File: src/rtl/mem_access_ctrl.sv
// mem_access_ctrl: round-robin IF/DM arbiter and multi-cycle sequencer for the shared 512x8 RAM.
module mem_access_ctrl #(
   parameter int WAIT_CYCLES    = 2,
   parameter int TIMEOUT_CYCLES = 16
) (
   input  logic        CLK,
   input  logic        CLR,
   input  logic        IF_REQ,
   input  logic [8:0]  IF_ADDR,
   output logic        IF_ACK,
   output logic [31:0] IF_DATA,
   output logic        IF_FAULT,
   input  logic        DM_REQ,
   input  logic        DM_RW,
   input  logic [1:0]  DM_MAS,
   input  logic        DM_SIGNED,
   input  logic [8:0]  DM_ADDR,
   input  logic [31:0] DM_WDATA,
   output logic        DM_ACK,
   output logic [31:0] DM_RDATA,
   output logic        DM_FAULT,
   output logic        RAM_EN,
   output logic        RAM_RW,
   output logic [1:0]  RAM_MAS,
   output logic [8:0]  RAM_ADDR,
   output logic [31:0] RAM_WDATA,
   input  logic [31:0] RAM_RDATA,
   input  logic        RAM_DONE,
   output logic        BUSY
);
   localparam logic [1:0] S_IDLE   = 2'd0;
   localparam logic [1:0] S_ACCESS = 2'd1;
   localparam logic [1:0] S_RESP   = 2'd2;
   localparam logic [7:0] WAIT_M1  = 8'(WAIT_CYCLES - 1);
   localparam logic [7:0] TMO_M1   = 8'(TIMEOUT_CYCLES - 1);

   logic [1:0]  state_q, state_d;
   logic [7:0]  cnt_q, cnt_d;
   logic        gnt_dm_q;
   logic        rw_q, signed_q, fault_q;
   logic [1:0]  mas_q;
   logic [8:0]  addr_q;
   logic [31:0] wdata_q, if_data_q, dm_rdata_q;
   logic        req_any, pick_dm, misal, done_ok, tmo;
   logic [1:0]  sel_mas;
   logic [8:0]  sel_addr;
   logic [31:0] rd_fmt;

   // gnt_dm_q doubles as the last-grant marker for round-robin
   assign req_any  = IF_REQ | DM_REQ;
   assign pick_dm  = DM_REQ & (~IF_REQ | ~gnt_dm_q);
   assign sel_mas  = pick_dm ? DM_MAS : 2'b10;
   assign sel_addr = pick_dm ? DM_ADDR : IF_ADDR;
   assign misal    = (sel_mas == 2'b11) | (sel_mas == 2'b01 & sel_addr[0]) | (sel_mas == 2'b10 & |sel_addr[1:0]);
   assign done_ok  = (cnt_q >= WAIT_M1) & RAM_DONE;
   assign tmo      = cnt_q == TMO_M1;
   assign rd_fmt   = mas_q == 2'b00 ? {{24{signed_q & RAM_RDATA[7]}}, RAM_RDATA[7:0]} :
                     mas_q == 2'b01 ? {{16{signed_q & RAM_RDATA[15]}}, RAM_RDATA[15:0]} : RAM_RDATA;

   always_comb begin
      state_d = state_q;
      cnt_d   = 8'd0;
      if (state_q == S_IDLE && req_any) state_d = misal ? S_RESP : S_ACCESS;
      if (state_q == S_ACCESS) begin
         cnt_d   = cnt_q + 8'd1;
         state_d = (done_ok | tmo) ? S_RESP : S_ACCESS;
      end
      if (state_q == S_RESP) state_d = S_IDLE;
   end

   always_ff @(posedge CLK or posedge CLR) begin
      if (CLR) begin
         state_q    <= S_IDLE;
         cnt_q      <= 8'd0;
         gnt_dm_q   <= 1'b1;
         rw_q       <= 1'b0;
         signed_q   <= 1'b0;
         fault_q    <= 1'b0;
         mas_q      <= 2'b00;
         addr_q     <= 9'd0;
         wdata_q    <= 32'd0;
         if_data_q  <= 32'd0;
         dm_rdata_q <= 32'd0;
      end else begin
         state_q <= state_d;
         cnt_q   <= cnt_d;
         if (state_q == S_IDLE && req_any) begin
            gnt_dm_q <= pick_dm;
            rw_q     <= pick_dm ? DM_RW : 1'b1;
            mas_q    <= sel_mas;
            signed_q <= pick_dm & DM_SIGNED;
            addr_q   <= sel_addr;
            wdata_q  <= pick_dm ? DM_WDATA : 32'd0;
            fault_q  <= misal;
         end
         // completion wins over timeout when both land on the same cycle
         if (state_q == S_ACCESS) begin
            if (done_ok) begin
               if (!gnt_dm_q) if_data_q <= RAM_RDATA;
               else if (rw_q) dm_rdata_q <= rd_fmt;
            end else if (tmo) fault_q <= 1'b1;
         end
      end
   end

   assign IF_ACK    = (state_q == S_RESP) & ~gnt_dm_q;
   assign DM_ACK    = (state_q == S_RESP) & gnt_dm_q;
   assign IF_FAULT  = IF_ACK & fault_q;
   assign DM_FAULT  = DM_ACK & fault_q;
   assign IF_DATA   = if_data_q;
   assign DM_RDATA  = dm_rdata_q;
   assign RAM_EN    = state_q == S_ACCESS;
   assign RAM_RW    = rw_q;
   assign RAM_MAS   = mas_q;
   assign RAM_ADDR  = addr_q;
   assign RAM_WDATA = wdata_q;
   assign BUSY      = state_q != S_IDLE;
endmodule

File: config.mk
export PLATFORM = ihp-sg13g2
export DESIGN_NAME = mem_access_ctrl
export DESIGN_NICKNAME = d
export VERILOG_FILES = /design/src/rtl/mem_access_ctrl.sv
export SDC_FILE = /design/constraint.sdc
export NUM_CORES = 1
export LEC_CHECK = 0
export BUFFER_PORTS_ARGS = -buffer_cell sg13g2_buf_4
export CORE_MARGIN = 20
export CORE_UTILIZATION = 50
export DETAILED_ROUTE_END_ITERATION = 8
export GPL_TIMING_DRIVEN = 0
export PLACE_DENSITY = 0.81
export SYNTH_ARGS = -nofsm -noshare
export SYNTH_HDL_FRONTEND = slang
export SYNTH_SLANG_ARGS = --single-unit
File: constraint.sdc
create_clock -name CLK -period 2.9 [get_ports CLK]
set_clock_uncertainty 0.1 [all_clocks]
set_input_delay 0.145 -clock CLK [delete_from_list [all_inputs] [get_ports CLK]]
set_output_delay 0.145 -clock CLK [all_outputs]
set_load 0.03 [all_outputs]
File: ihp-sg13g2_excerpts/config.mk
# Excerpt of ihp-sg13g2/config.mk
# A value set with ?= is a default, which the design's own settings replace.
export DONT_USE_CELLS += \
sg13g2_lgcp_1 \
sg13g2_sighold \
sg13g2_slgcp_1 \
sg13g2_dfrbp_2
export IO_PLACER_V ?= Metal2
export IO_PLACER_H ?= Metal3
export MIN_ROUTING_LAYER    ?= Metal2
export MAX_ROUTING_LAYER    ?= Metal5
File: ihp-sg13g2_excerpts/tech.lef
# Excerpt of ihp-sg13g2/lef/sg13g2_tech.lef
LAYER Metal2
  TYPE ROUTING ;
  DIRECTION VERTICAL ;
  PITCH 0.48 ;
  WIDTH 0.20 ;
END Metal2
LAYER Metal3
  TYPE ROUTING ;
  DIRECTION HORIZONTAL ;
  PITCH 0.42 ;
  WIDTH 0.20 ;
END Metal3
LAYER Metal4
  TYPE ROUTING ;
  DIRECTION VERTICAL ;
  PITCH 0.48 ;
  WIDTH 0.20 ;
END Metal4
LAYER Metal5
  TYPE ROUTING ;
  DIRECTION HORIZONTAL ;
  PITCH 0.42 ;
  WIDTH 0.20 ;
END Metal5
# Excerpt of ihp-sg13g2/lef/sg13g2_stdcell.lef
SITE CoreSite
  CLASS CORE ;
  SIZE 0.48 BY 3.78 ;
END CoreSite
File: ihp-sg13g2_excerpts/setRC.tcl
# Excerpt of ihp-sg13g2/setRC.tcl
# Resistance in kohm and capacitance in pF, per um of wire. Final timing uses extracted values instead.
set_layer_rc -layer Metal2 -resistance 2.53519E-03 -capacitance 1.69121E-04
set_layer_rc -layer Metal3 -resistance 1.54329E-03 -capacitance 1.82832E-04
set_layer_rc -layer Metal4 -resistance 6.31424E-04 -capacitance 1.66454E-04
set_layer_rc -layer Metal5 -resistance 6.84051E-04 -capacitance 8.57431E-05
set_wire_rc -signal -resistance 2.07259E-03 -capacitance 1.73072E-04
set_wire_rc -clock -resistance 2.48603E-03 -capacitance 1.44812E-04
File: ihp-sg13g2_excerpts/cells.lib
/* An excerpt, not the whole library; the values are those that the flow read. It holds, for a
   selection of cell families, the type with the most instances after synthesis (run 1). It also
   covers part of the worst setup path after synthesis (run 1). Delay tables are given for some arcs
   of that path. Where several tables fit an arc's edges, the slowest sets its delay; tables that
   set no delay on this path are left out. The other tables are samples, cut to their first index
   points. Other cells, attributes and tables are omitted. */
/* ihp-sg13g2/lib/sg13g2_stdcell_typ_1p20V_25C.lib */
library (sg13g2_stdcell_typ_1p20V_25C) {
  delay_model : table_lookup;
  capacitive_load_unit (1,pf);
  leakage_power_unit : "1pW";
  time_unit : "1ns";
  voltage_unit : "1V";
  input_threshold_pct_fall : 50;
  input_threshold_pct_rise : 50;
  nom_temperature : 25;
  nom_voltage : 1.2;
  output_threshold_pct_fall : 50;
  output_threshold_pct_rise : 50;
  slew_lower_threshold_pct_fall : 20;
  slew_lower_threshold_pct_rise : 20;
  slew_upper_threshold_pct_fall : 80;
  slew_upper_threshold_pct_rise : 80;
  operating_conditions (sg13g2_stdcell_typ_1p20V_25C) {
    process : 1;
    temperature : 25;
    voltage : 1.2;
  }
  power_lut_template (POWER_7x7ds1) {
    variable_1 : input_transition_time;
    variable_2 : total_output_net_capacitance;
  }
  lu_table_template (TIMING_DELAY_7x7ds1) {
    variable_1 : input_net_transition;
    variable_2 : total_output_net_capacitance;
  }
  power_lut_template (passive_POWER_7x1ds1) {
    variable_1 : input_transition_time;
  }
  cell (sg13g2_dfrbpq_1) {
    area : 48.9888;
    cell_leakage_power : 510.516;
    pin (Q) {
      direction : "output";
      function : "IQ";
      timing () {
        related_pin : "CLK";
        timing_sense : non_unate;
        timing_type : rising_edge;
        cell_rise (TIMING_DELAY_7x7ds1) {
          index_1 ("0.0186, 0.0966, 0.174, 0.3294, 0.6408, 1.263, 2.5074");
          index_2 ("0.001, 0.0234, 0.039, 0.0648, 0.108, 0.18, 0.3");
          values ( \
            "0.156312, 0.221556, 0.264872, 0.336742, 0.456284, 0.655461, 0.98727", \
            "0.193883, 0.259702, 0.303134, 0.374646, 0.494267, 0.693571, 1.02603", \
            "0.219552, 0.28525, 0.328671, 0.400172, 0.519756, 0.718981, 1.05283", \
            "0.258003, 0.323679, 0.367198, 0.438686, 0.558207, 0.75734, 1.0894", \
            "0.313349, 0.378983, 0.422406, 0.494019, 0.613563, 0.812697, 1.14462", \
            "0.389671, 0.455303, 0.498808, 0.570266, 0.689911, 0.889149, 1.22102", \
            "0.492522, 0.55849, 0.601935, 0.673454, 0.793027, 0.992345, 1.32417" \
          );
        }
      }
    }
    pin (CLK) {
      direction : "input";
      capacitance : 0.00276968;
      rise_capacitance : 0.00296935;
      fall_capacitance : 0.00253673;
      internal_power () {
        rise_power (passive_POWER_7x1ds1) {
          index_1 ("0.0186, 0.0966");
          values ( \
            "0.0110468, 0.0106605" \
          );
        }
      }
    }
    pin (D) {
      direction : "input";
      capacitance : 0.00141962;
      rise_capacitance : 0.00140953;
      fall_capacitance : 0.00142972;
    }
    pin (RESET_B) {
      direction : "input";
      capacitance : 0.00508666;
      rise_capacitance : 0.00509659;
      fall_capacitance : 0.00507838;
    }
    ff (IQ,IQN) {
      clear : "RESET_B'";
      clocked_on : "CLK";
      next_state : "D";
    }
  }
  cell (sg13g2_inv_1) {
    area : 5.4432;
    cell_leakage_power : 63.0032;
    pin (Y) {
      direction : "output";
      function : "!(A)";
    }
    pin (A) {
      direction : "input";
      capacitance : 0.00286745;
      rise_capacitance : 0.0029192;
      fall_capacitance : 0.00281571;
    }
  }
  cell (sg13g2_mux2_1) {
    area : 18.144;
    cell_leakage_power : 246.339;
    pin (X) {
      direction : "output";
      function : "(!S*A0)+(S*A1)";
      timing () {
        related_pin : "S";
        timing_sense : negative_unate;
        timing_type : combinational;
        when : "(A0 * !A1)";
        cell_fall (TIMING_DELAY_7x7ds1) {
          index_1 ("0.0186, 0.0966, 0.174, 0.3294, 0.6408, 1.263, 2.5074");
          index_2 ("0.001, 0.0234, 0.039, 0.0648, 0.108, 0.18, 0.3");
          values ( \
            "0.138607, 0.204684, 0.240811, 0.299048, 0.395457, 0.555442, 0.821987", \
            "0.171992, 0.237997, 0.274246, 0.332492, 0.428918, 0.58914, 0.855724", \
            "0.193266, 0.259153, 0.295551, 0.353757, 0.450214, 0.610351, 0.876965", \
            "0.223782, 0.289763, 0.326061, 0.384371, 0.480781, 0.640974, 0.90745", \
            "0.268417, 0.334422, 0.370815, 0.429111, 0.525507, 0.685743, 0.952196", \
            "0.330238, 0.396961, 0.433315, 0.491585, 0.588106, 0.748273, 1.01484", \
            "0.412935, 0.481315, 0.517845, 0.576458, 0.672935, 0.833431, 1.0999" \
          );
        }
      }
      internal_power () {
        related_pin : "S";
        rise_power (POWER_7x7ds1) {
          index_1 ("0.0186, 0.0966, 0.174");
          index_2 ("0.001, 0.0234");
          values ( \
            "0.00907677, 0.00945737", \
            "0.00898543, 0.00934673", \
            "0.00895423, 0.00924473" \
          );
        }
      }
    }
    pin (A0) {
      direction : "input";
      capacitance : 0.00278055;
      rise_capacitance : 0.00282301;
      fall_capacitance : 0.00273808;
    }
    pin (A1) {
      direction : "input";
      capacitance : 0.00288461;
      rise_capacitance : 0.0029269;
      fall_capacitance : 0.00284232;
    }
    pin (S) {
      direction : "input";
      capacitance : 0.00505031;
      rise_capacitance : 0.00509659;
      fall_capacitance : 0.00500403;
    }
  }
  cell (sg13g2_o21ai_1) {
    area : 9.072;
    cell_leakage_power : 126.64;
    pin (Y) {
      direction : "output";
      function : "!((A1+A2)*B1)";
    }
    pin (A1) {
      direction : "input";
      capacitance : 0.00337155;
      rise_capacitance : 0.00346418;
      fall_capacitance : 0.00327892;
    }
    pin (A2) {
      direction : "input";
      capacitance : 0.0033406;
      rise_capacitance : 0.00352754;
      fall_capacitance : 0.00315366;
    }
    pin (B1) {
      direction : "input";
      capacitance : 0.00320963;
      rise_capacitance : 0.00329962;
      fall_capacitance : 0.00311964;
    }
  }
}
======== Word level (Yosys, flattened, before mapping) ========
Index checks and enable logic that the tools add are counted.
storage, ports and cells
  bits in writable memories ............... 0
  bits in latches ......................... 0
  ROM bits ................................ 0
  output and inout port bits .............. 114
  word-level logic and storage cells ...... 62
  memories ................................ 0
  register bits after elaboration ......... 121
cells by class
  magnitude comparators ................... 1
  div/mod/pow operators ................... 0
  $add $sub $neg .......................... 1
  bitwise operators ....................... 18
  reductions and logical operators ........ 8
  shifts and indexed selects .............. 0
  mux-type cells .......................... 16
  multiply operators ...................... 0
  eq/ne operators ......................... 7
operator list
  cell                                                               number
  two-way mux 32 bit                                                 3
  two-way mux 2 bit                                                  6
  AND 1 bit                                                          11
  two-way mux 9 bit                                                  1
  adder 8 x 1 -> 8 bit, second input constant                        1
  equality test 8 x 4 -> 1 bit, second input constant                1
  greater-or-equal comparator 8 x 1 -> 1 bit, second input constant  1
  two-way mux 8 bit                                                  1
  equality test 2 x 1 -> 1 bit, second input constant                3
  equality test 2 bit, second input constant                         3
  two-way mux 1 bit                                                  5
  bitwise OR 1 bit                                                   5
  logical NOT 2 bit                                                  2
  AND reduction 4 bit                                                1
  AND reduction 3 bit                                                1
  nonzero test 3 bit                                                 1
  inverter 1 bit                                                     2
  nonzero test 2 bit                                                 1
  OR reduction 2 bit                                                 1
  logical AND 1 bit                                                  1

======== Logic depth before layout (Yosys ltp) ========
Gate-level depths: netlist (run 1).
  depth after elaboration ................. 12
  gate-level depth with buffers ........... 8

======== Worst setup path after synthesis (run 1) ========
No wires, ideal clock.
  path type ............................... reg-to-reg
  from .................................... register cnt_q[4]
  to ...................................... register dm_rdata_q[0], in the netlist DM_RDATA[0]
  data required time ...................... 2678 ps
  library setup time ...................... 122 ps
  stages on the path, launching flop included .. 7
  data arrival time ....................... 1136 ps
  path slack .............................. 1541 ps
  cell sequence ........................... dfrbpq_1 -> buf_8 -> or4_2 -> o21ai_1 -> nor4_2 -> buf_8 -> mux2_1
on the way
  word-level cells in the longest chain between the ends .. 3
RTL lines
  element                                     RTL line  source
  start: declaration                          38        logic [7:0] cnt_q, cnt_d;
  start signal: assignment                    86        cnt_q <= cnt_d;
  greater-or-equal comparator 8 x 1 -> 1 bit  55        assign done_ok = (cnt_q >= WAIT_M1) & RAM_DONE;
  AND 1 bit                                   55
  AND reduction 4 bit (no source line)        --
  end signal: assignment                      100       else if (rw_q) dm_rdata_q <= rd_fmt;
  end: declaration                            43        logic [31:0] wdata_q, if_data_q, dm_rdata_q;
No other way between the ends.
A chain may end at the register's enable or synchronous reset.

======== Worst setup path after layout (run 1) ========
  from .................................... register cnt_q[5]
  to ...................................... register dm_rdata_q[5], in the netlist DM_RDATA[5]
Same word-level chain as after synthesis.

======== Use of the excerpt's cells after synthesis (run 1) ========
cells by type
  library cell                   number  area of all instances (um2)
  dfrbpq_1                       121     5927.6
  mux2_1                         67      1215.6
  o21ai_1                        56      508.0
  inv_1                          52      283.0
  types not in the excerpt (26)  155     1576.3
  all cells                      451     9510.7

======== Slew, load and delay along the worst setup path after synthesis (run 1) ========
No wires, ideal clock.
launch
  path type ............................... reg-to-reg
  launch clock arrival .................... 0.0000 ns
arc by arc
  library cell  arc       edge in and out  input transition (ns)  fanout  load capacitance (pF)  arc delay (ns)  output arrival (ns)
  dfrbpq_1      CLK -> Q  rise -> rise     0.0000                 1       0.0087                 0.1698          0.1698
  buf_8         A -> X    rise -> rise     0.0467                 6       0.0199                 0.0770          0.2467
  or4_2         A -> X    rise -> rise     0.0248                 3       0.0099                 0.0961          0.3428
  o21ai_1       A1 -> Y   rise -> fall     0.0376                 4       0.0172                 0.1233          0.4661
  nor4_2        C -> Y    fall -> rise     0.1185                 5       0.0363                 0.3354          0.8014
  buf_8         A -> X    rise -> rise     0.3615                 10      0.0510                 0.1808          0.9822
  mux2_1        S -> X    rise -> fall     0.0523                 1       0.0014                 0.1543          1.1365
end of the path
  data arrival time ....................... 1.1365 ns
  data required time ...................... 2.6776 ns
  path slack .............................. 1.5411 ns

==> results of run 1 <==
==> layout make-up <==
type                       count  area share [%]
multi-input combinational    251            19.5
clock inverter                 7           0.250
sequential                   121            39.0
clock buffer                  49            5.63
timing repair buffer         341            31.6
buffer                        27            2.17
inverter                      52            1.86
==> layer usage <==
layer   wire length [um]  part of all wire [%]
Metal2             15800                    54
Metal4               870                   3.0
Metal5                 0                     0
Metal3             12600                    43
==> state kept, by name, summed over array words and instances, names as in the netlist <==
register,cells
state_q,2
signed_q,1
RAM_WDATA,32
fault_q,1
RAM_ADDR,9
DM_RDATA,32
IF_DATA,32
RAM_RW,1
gnt_dm_q,1
RAM_MAS,2
cnt_q,8
==> through the flow <==
stage / instances / total power, mW
5_1_grt: 848 / 8.05
6_report: 848 / 7.78
4_1_cts: 848 / 7.62
3_5_place_dp: 698 / 6.16
3_3_place_gp: 655 / 6.07
2_1_floorplan: 451 / 4.90
==> cells by family (layout without fill, tap and decap cells) <==
| kind of cell | after synthesis | count (layout) | share of synthesized area (%) |
|---|---|---|---|
| xor+xnor | 7 | 7 | 1.07 |
| compound gates | 90 | 90 | 9.48 |
| buf+inv | 79 | 476 | 6.45 |
| mux | 69 | 69 | 13.2 |
| flops | 121 | 121 | 62.3 |
| simple gates | 85 | 85 | 7.48 |
==> cells in the final DEF (no fill, tap or decap) <==
cell type / instances
mux2_1: 67
nand3_1: 3
buf_2: 2
nor2b_1: 2
and4_1: 1
o21ai_1: 56
mux2_2: 2
or4_1: 1
or2_1: 1
buf_4: 237
nor4_2: 1
buf_1: 60
nand4_1: 2
a21o_1: 17
a21oi_1: 6
nand2_1: 45
nor2_1: 15
nor4_1: 2
dlygate4sd3_1: 94
a22oi_1: 10
xnor2_1: 2
nor3_2: 1
a221oi_1: 1
and2_1: 4
buf_8: 24
nor3_1: 2
inv_1: 59
nand2b_1: 3
dfrbpq_1: 121
xor2_1: 5
and3_1: 1
or4_2: 1
==> worst max-delay path by stage <==
| stage | endpoint | slack [ps] | depth (start not counted) |
|---|---|---|---|
| floorplan | DM_RDATA[0] | 370 | 1 |
| global route | DM_RDATA[5] | 960 | 6 |
| CTS | DM_RDATA[0] | 1050 | 6 |
| finish | DM_RDATA[5] | 1050 | 6 |
| global placement | IF_DATA[21] | -390 | 2 |
| detailed placement | DM_RDATA[0] | 1050 | 6 |
==> power by group through the flow <==
stage          Clock (mW)  Combinational, mW  Sequential (mW)
6_report             1.36               2.82             3.60
5_1_grt              1.44               2.96             3.65
4_1_cts              1.33               2.72             3.56
3_5_place_dp            0               2.59             3.58
3_3_place_gp            0               2.50             3.57
2_1_floorplan           0              0.754             4.14
==> worst max-delay path, stage by stage, from the launching register on <==
cell	delay, ps
dfrbpq_1	240
or4_2	150
o21ai_1	160
nor4_2	430
buf_8	180
buf_1	230
mux2_1	240
==> repair_timing <==
action,CTS,global route
endpoints found under the hold margin,113,0
hold buffers,94,0
setup buffers,0,0
==> out/qor.txt, run 1 <==
Routed vias/inst -> 5.96
Clk slew on worst S/H paths -> 40 ps
Power Density -> 511 nW/um2
Synth cell count leaders -> dfrbpq_1 (121), mux2_1 (67), o21ai_1 (56)
Worst setup startpoint -> cnt_q[5]
# resized after CTS -> 0
Min Hold Slack -> 48.5 ps
FILL cells -> 526
Largest net degree at the start of global routing -> 17
Post-synth cell types -> 30
Worst-Skew Late Latency -> 420 ps
Setup TNS -> 0 ps
Port bufs -> 204
Area Overhead vs Synth -> 60.0%
Starting Density -> 52.2%
Row count -> 35
Final net count -> 934
GRT Resource Usage Total -> 12.4%
Fmax -> 539 MHz
R2R cell count -> 6
Flop-to-flop setup slack -> 1050 ps
RSZ-0062 raised after global routing -> no
Top Usage Layer GRT -> Metal2
Worst hold path class -> in2reg
Violated checks -> fanout limit
Mapped Nets -> 542
Final period util -> 63.9%
Post-route cell area -> 15200 um2
Share of cells above drive strength 1 -> 31.6%
Clock Sinks -> 121
Share of power burned in registers -> 46.2%
Chip height -> 178 um
Via count -> 5056
Reg-to-reg critical path startpoint -> cnt_q[5]
CP required -> 3100 ps
Maximum VDD drop -> 5800 uV
Clk buf depth -> 3
Final WS setup -> 1050 ps
Hold path depth -> 5
Worst relative slew slack -> 81.9%
Max-fanout violation count -> 1
GPL Wtd Cong -> 0.622
Ranking of synthesized cells by area -> dfrbpq_1 (62%), mux2_1 (13%), o21ai_1 (5.3%)
Diodes inserted -> 0
WS Path Type -> reg2reg
DIE AREA -> 31700 um2
Fin. Hold Viols -> 0
Final count of negative-setup-slack endpoints -> 0
Synthesized flop and latch total -> 121
Die Wd -> 178 um
Total wire length -> 29300 um
DRT antenna net count -> 0
Most numerous cell in the Yosys netlist -> dfrbpq_1
CTS tree -> built
Switch share -> 30.4%
Placed cell areas -> 12800 um2
Synth Flop Type -> dfrbpq_1
Status -> complete, but fails checks
Slew Limit Fails -> 0
Area taken by multi-input logic gates -> 2970 um2
Yosys top cell area share -> 62.3%
Metal2 usage -> 33.0%
Core area -> 18200 um2
Mapped Area -> 9510 um2
First-pass iteration count of the detailed router -> 4
H-tree depth -> 5
Metal3 Use GR -> 18.3%
Hold_sp -> DM_ADDR[0]
Cells after synthesis -> 451
Warnings, synthesis -> 1
Critical path startpoint category -> register
DP Wirelength -> 18600 um
DP Worst Slack -> 1050 ps
IO Pins -> 205
Starting DRT DRC Count -> 325
Mapped Avg Cell Area -> 21.1 um2
Worst Path Arrival -> 2060 ps
Worst slew pin tran -> 454 ps
Sw Pwr -> 2.37 mW
Drt wl/cell -> 34.6 um
Vias in the first global route -> 5233
Crit. End Element -> register
Min-Delay Endpoint -> state_q[1]
Root Driver -> buf_4
Leakage -> 374 nW
CP Max Fanout -> 8
Clock Power Share -> 17.5%
Combinational power share -> 36.2%
Total gr overflow -> 0
First-pass GRT wire length -> 43100 um
Num CTS Buffers -> 49
Final min period -> 1850 ps
N_taps -> 0
Post-synthesis sequential area ratio -> 62.3%
Global routing usage on Metal4 -> 0.202%
DRC violations left -> 0
Max Cap Viol -> 0
Initial antenna violation count -> 0
Yosys top cell by area -> dfrbpq_1
P_int -> 5.41 mW
Fin util -> 83.5%
Reg2reg end -> DM_RDATA[5]
Storage cell area -> 5930 um2
(Power assumes the default switching activity.)
==> run 2, diff against run 1 <==
==> constraint.sdc (replaced) <==
create_clock -name CLK -period 1.75 [get_ports CLK]
set_clock_uncertainty 0.1 [all_clocks]
set_input_delay 0.0875 -clock CLK [delete_from_list [all_inputs] [get_ports CLK]]
set_output_delay 0.0875 -clock CLK [all_outputs]
set_load 0.03 [all_outputs]
==> out/qor.txt, run 2 (synthesized netlist as in run 1, its figures left out) <==
IO Pins -> 205
Final net count -> 939
Final period util -> 97.1%
Total wire length -> 28900 um
Pwr Total -> 12.8 mW
H-tree depth -> 5
DRC violations left -> 0
Power Density -> 840 nW/um2
Max incr delay on CP -> 380 ps
Worst-Skew Late Latency -> 420 ps
Placed insts -> 696
RSZ-0062 raised after global routing -> no
Worst relative slew slack -> 86.1%
Worst Path Arrival -> 1900 ps
Setup TNS -> 0 ps
Largest net degree at the start of global routing -> 17
Root Driver -> buf_4
Leakage -> 372 nW
Worst slew pin tran -> 349 ps
First-pass iteration count of the detailed router -> 4
Violated checks -> fanout limit
Vias in the first global route -> 5304
GRT Resource Usage Total -> 12.2%
DP Worst Slack -> -72.5 ps
CTS tree -> built
Clock Sinks -> 121
CP required -> 1950 ps
Routed vias/inst -> 5.86
Clk slew on worst S/H paths -> 40 ps
Final count of negative-setup-slack endpoints -> 0
Status -> complete, but fails checks
DRT antenna net count -> 0
First-pass GRT wire length -> 42400 um
Maximum VDD drop -> 6540 uV
WS Path Type -> reg2reg
Chip height -> 178 um
Fin cells -> 853
Final WS setup -> 51.4 ps
Worst hold path class -> in2reg
Area Overhead vs Synth -> 60.7%
Starting Density -> 52.2%
Critical-path cell list -> nor2b_1 > nor2_1 > buf_1 > buf_1 > mux2_1 > dlygate4sd3_1 > mux2_1
Core area -> 18200 um2
CP max stage cell -> dlygate4sd3_1
Drt wl/cell -> 33.9 um
Port bufs -> 204
Crit. End Element -> register
Most common cell after layout, fill and taps aside -> buf_4
Fmax -> 589 MHz
N_taps -> 0
Clk buf depth -> 3
Via count -> 4995
Total gr overflow -> 0
Die Wd -> 178 um
Row count -> 35
Num CTS Buffers -> 49
Slew Limit Fails -> 0
Min Hold Slack -> 76.7 ps
Critical path startpoint category -> register
Max Cap Viol -> 0
Fin. Hold Viols -> 0
Max-fanout violation count -> 1
Starting DRT DRC Count -> 321
CP Max Fanout -> 8
DIE AREA -> 31700 um2
GPL Wtd Cong -> 0.614
DP Wirelength -> 18800 um
Final min period -> 1700 ps
Share of cells above drive strength 1 -> 32.0%
Initial antenna violation count -> 0
Diodes inserted -> 0
Most frequent cells in the layout -> buf_4 (237), dfrbpq_1 (121), dlygate4sd3_1 (95)
[run 2: worst paths after layout]
path                               start            end  slack [ps]  cells past startpoint
max                             gnt_dm_q    RAM_ADDR[0]          50                      7
min reg2reg                RAM_WDATA[21]  RAM_WDATA[21]         190                      2
min in group asynchronous            CLR     state_q[1]         300                      4
max in group asynchronous            CLR  RAM_WDATA[11]         490                      7
max reg2reg                     gnt_dm_q    RAM_ADDR[0]          50                      7
min                               IF_REQ       gnt_dm_q          80                      4
[run 2: area by class of cell]
type / instances / area (um2)
sequential: 121 / 5930
timing repair buffer: 346 / 4880
multi-input combinational: 251 / 2970
fill: 525 / 2940
clock buffer: 49 / 856
buffer: 27 / 330
inverter: 52 / 285
clock inverter: 7 / 38.1
[run 2: per-stage QoR]
step,area [um2],util (%)
final,15300,83.9
after floorplan,9510,-
after global placement,12500,68.4
after CTS,15200,83.6
after global routing,15300,83.9
after detailed placement,12800,70.1
[run 2: critical path: cells and delay by family (launching register included)]
family                 cells  cell delay (ps)
buffers and inverters      3              730
AND/OR/NAND/NOR            2              210
multiplexers               2              320
flip-flops                 1              240
[run 2: routing by layer]
layer   GRT usage (%)  routed length, um
Metal5              0                  3
Metal2           32.1              15500
Metal4          0.173               1090
Metal3           18.1              12300
[run 2: power by group]
part / switching, mW / internal (mW) / total (mW)
sequential: 0.513 / 5.43 / 5.95
combinational: 2.48 / 2.16 / 4.65
clock: 0.875 / 1.37 / 2.24
[run 2: what timing repair did]
| action | 4_1_cts | 5_1_grt |
|---|---|---|
| setup buffers | 1 | 5 |
| hold endpoints to repair | 116 | 0 |
| endpoints found under the setup margin | 24 | 42 |
| pin swaps | 1 | 2 |
| resized for setup | 0 | 1 |
| hold buffers | 95 | 0 |
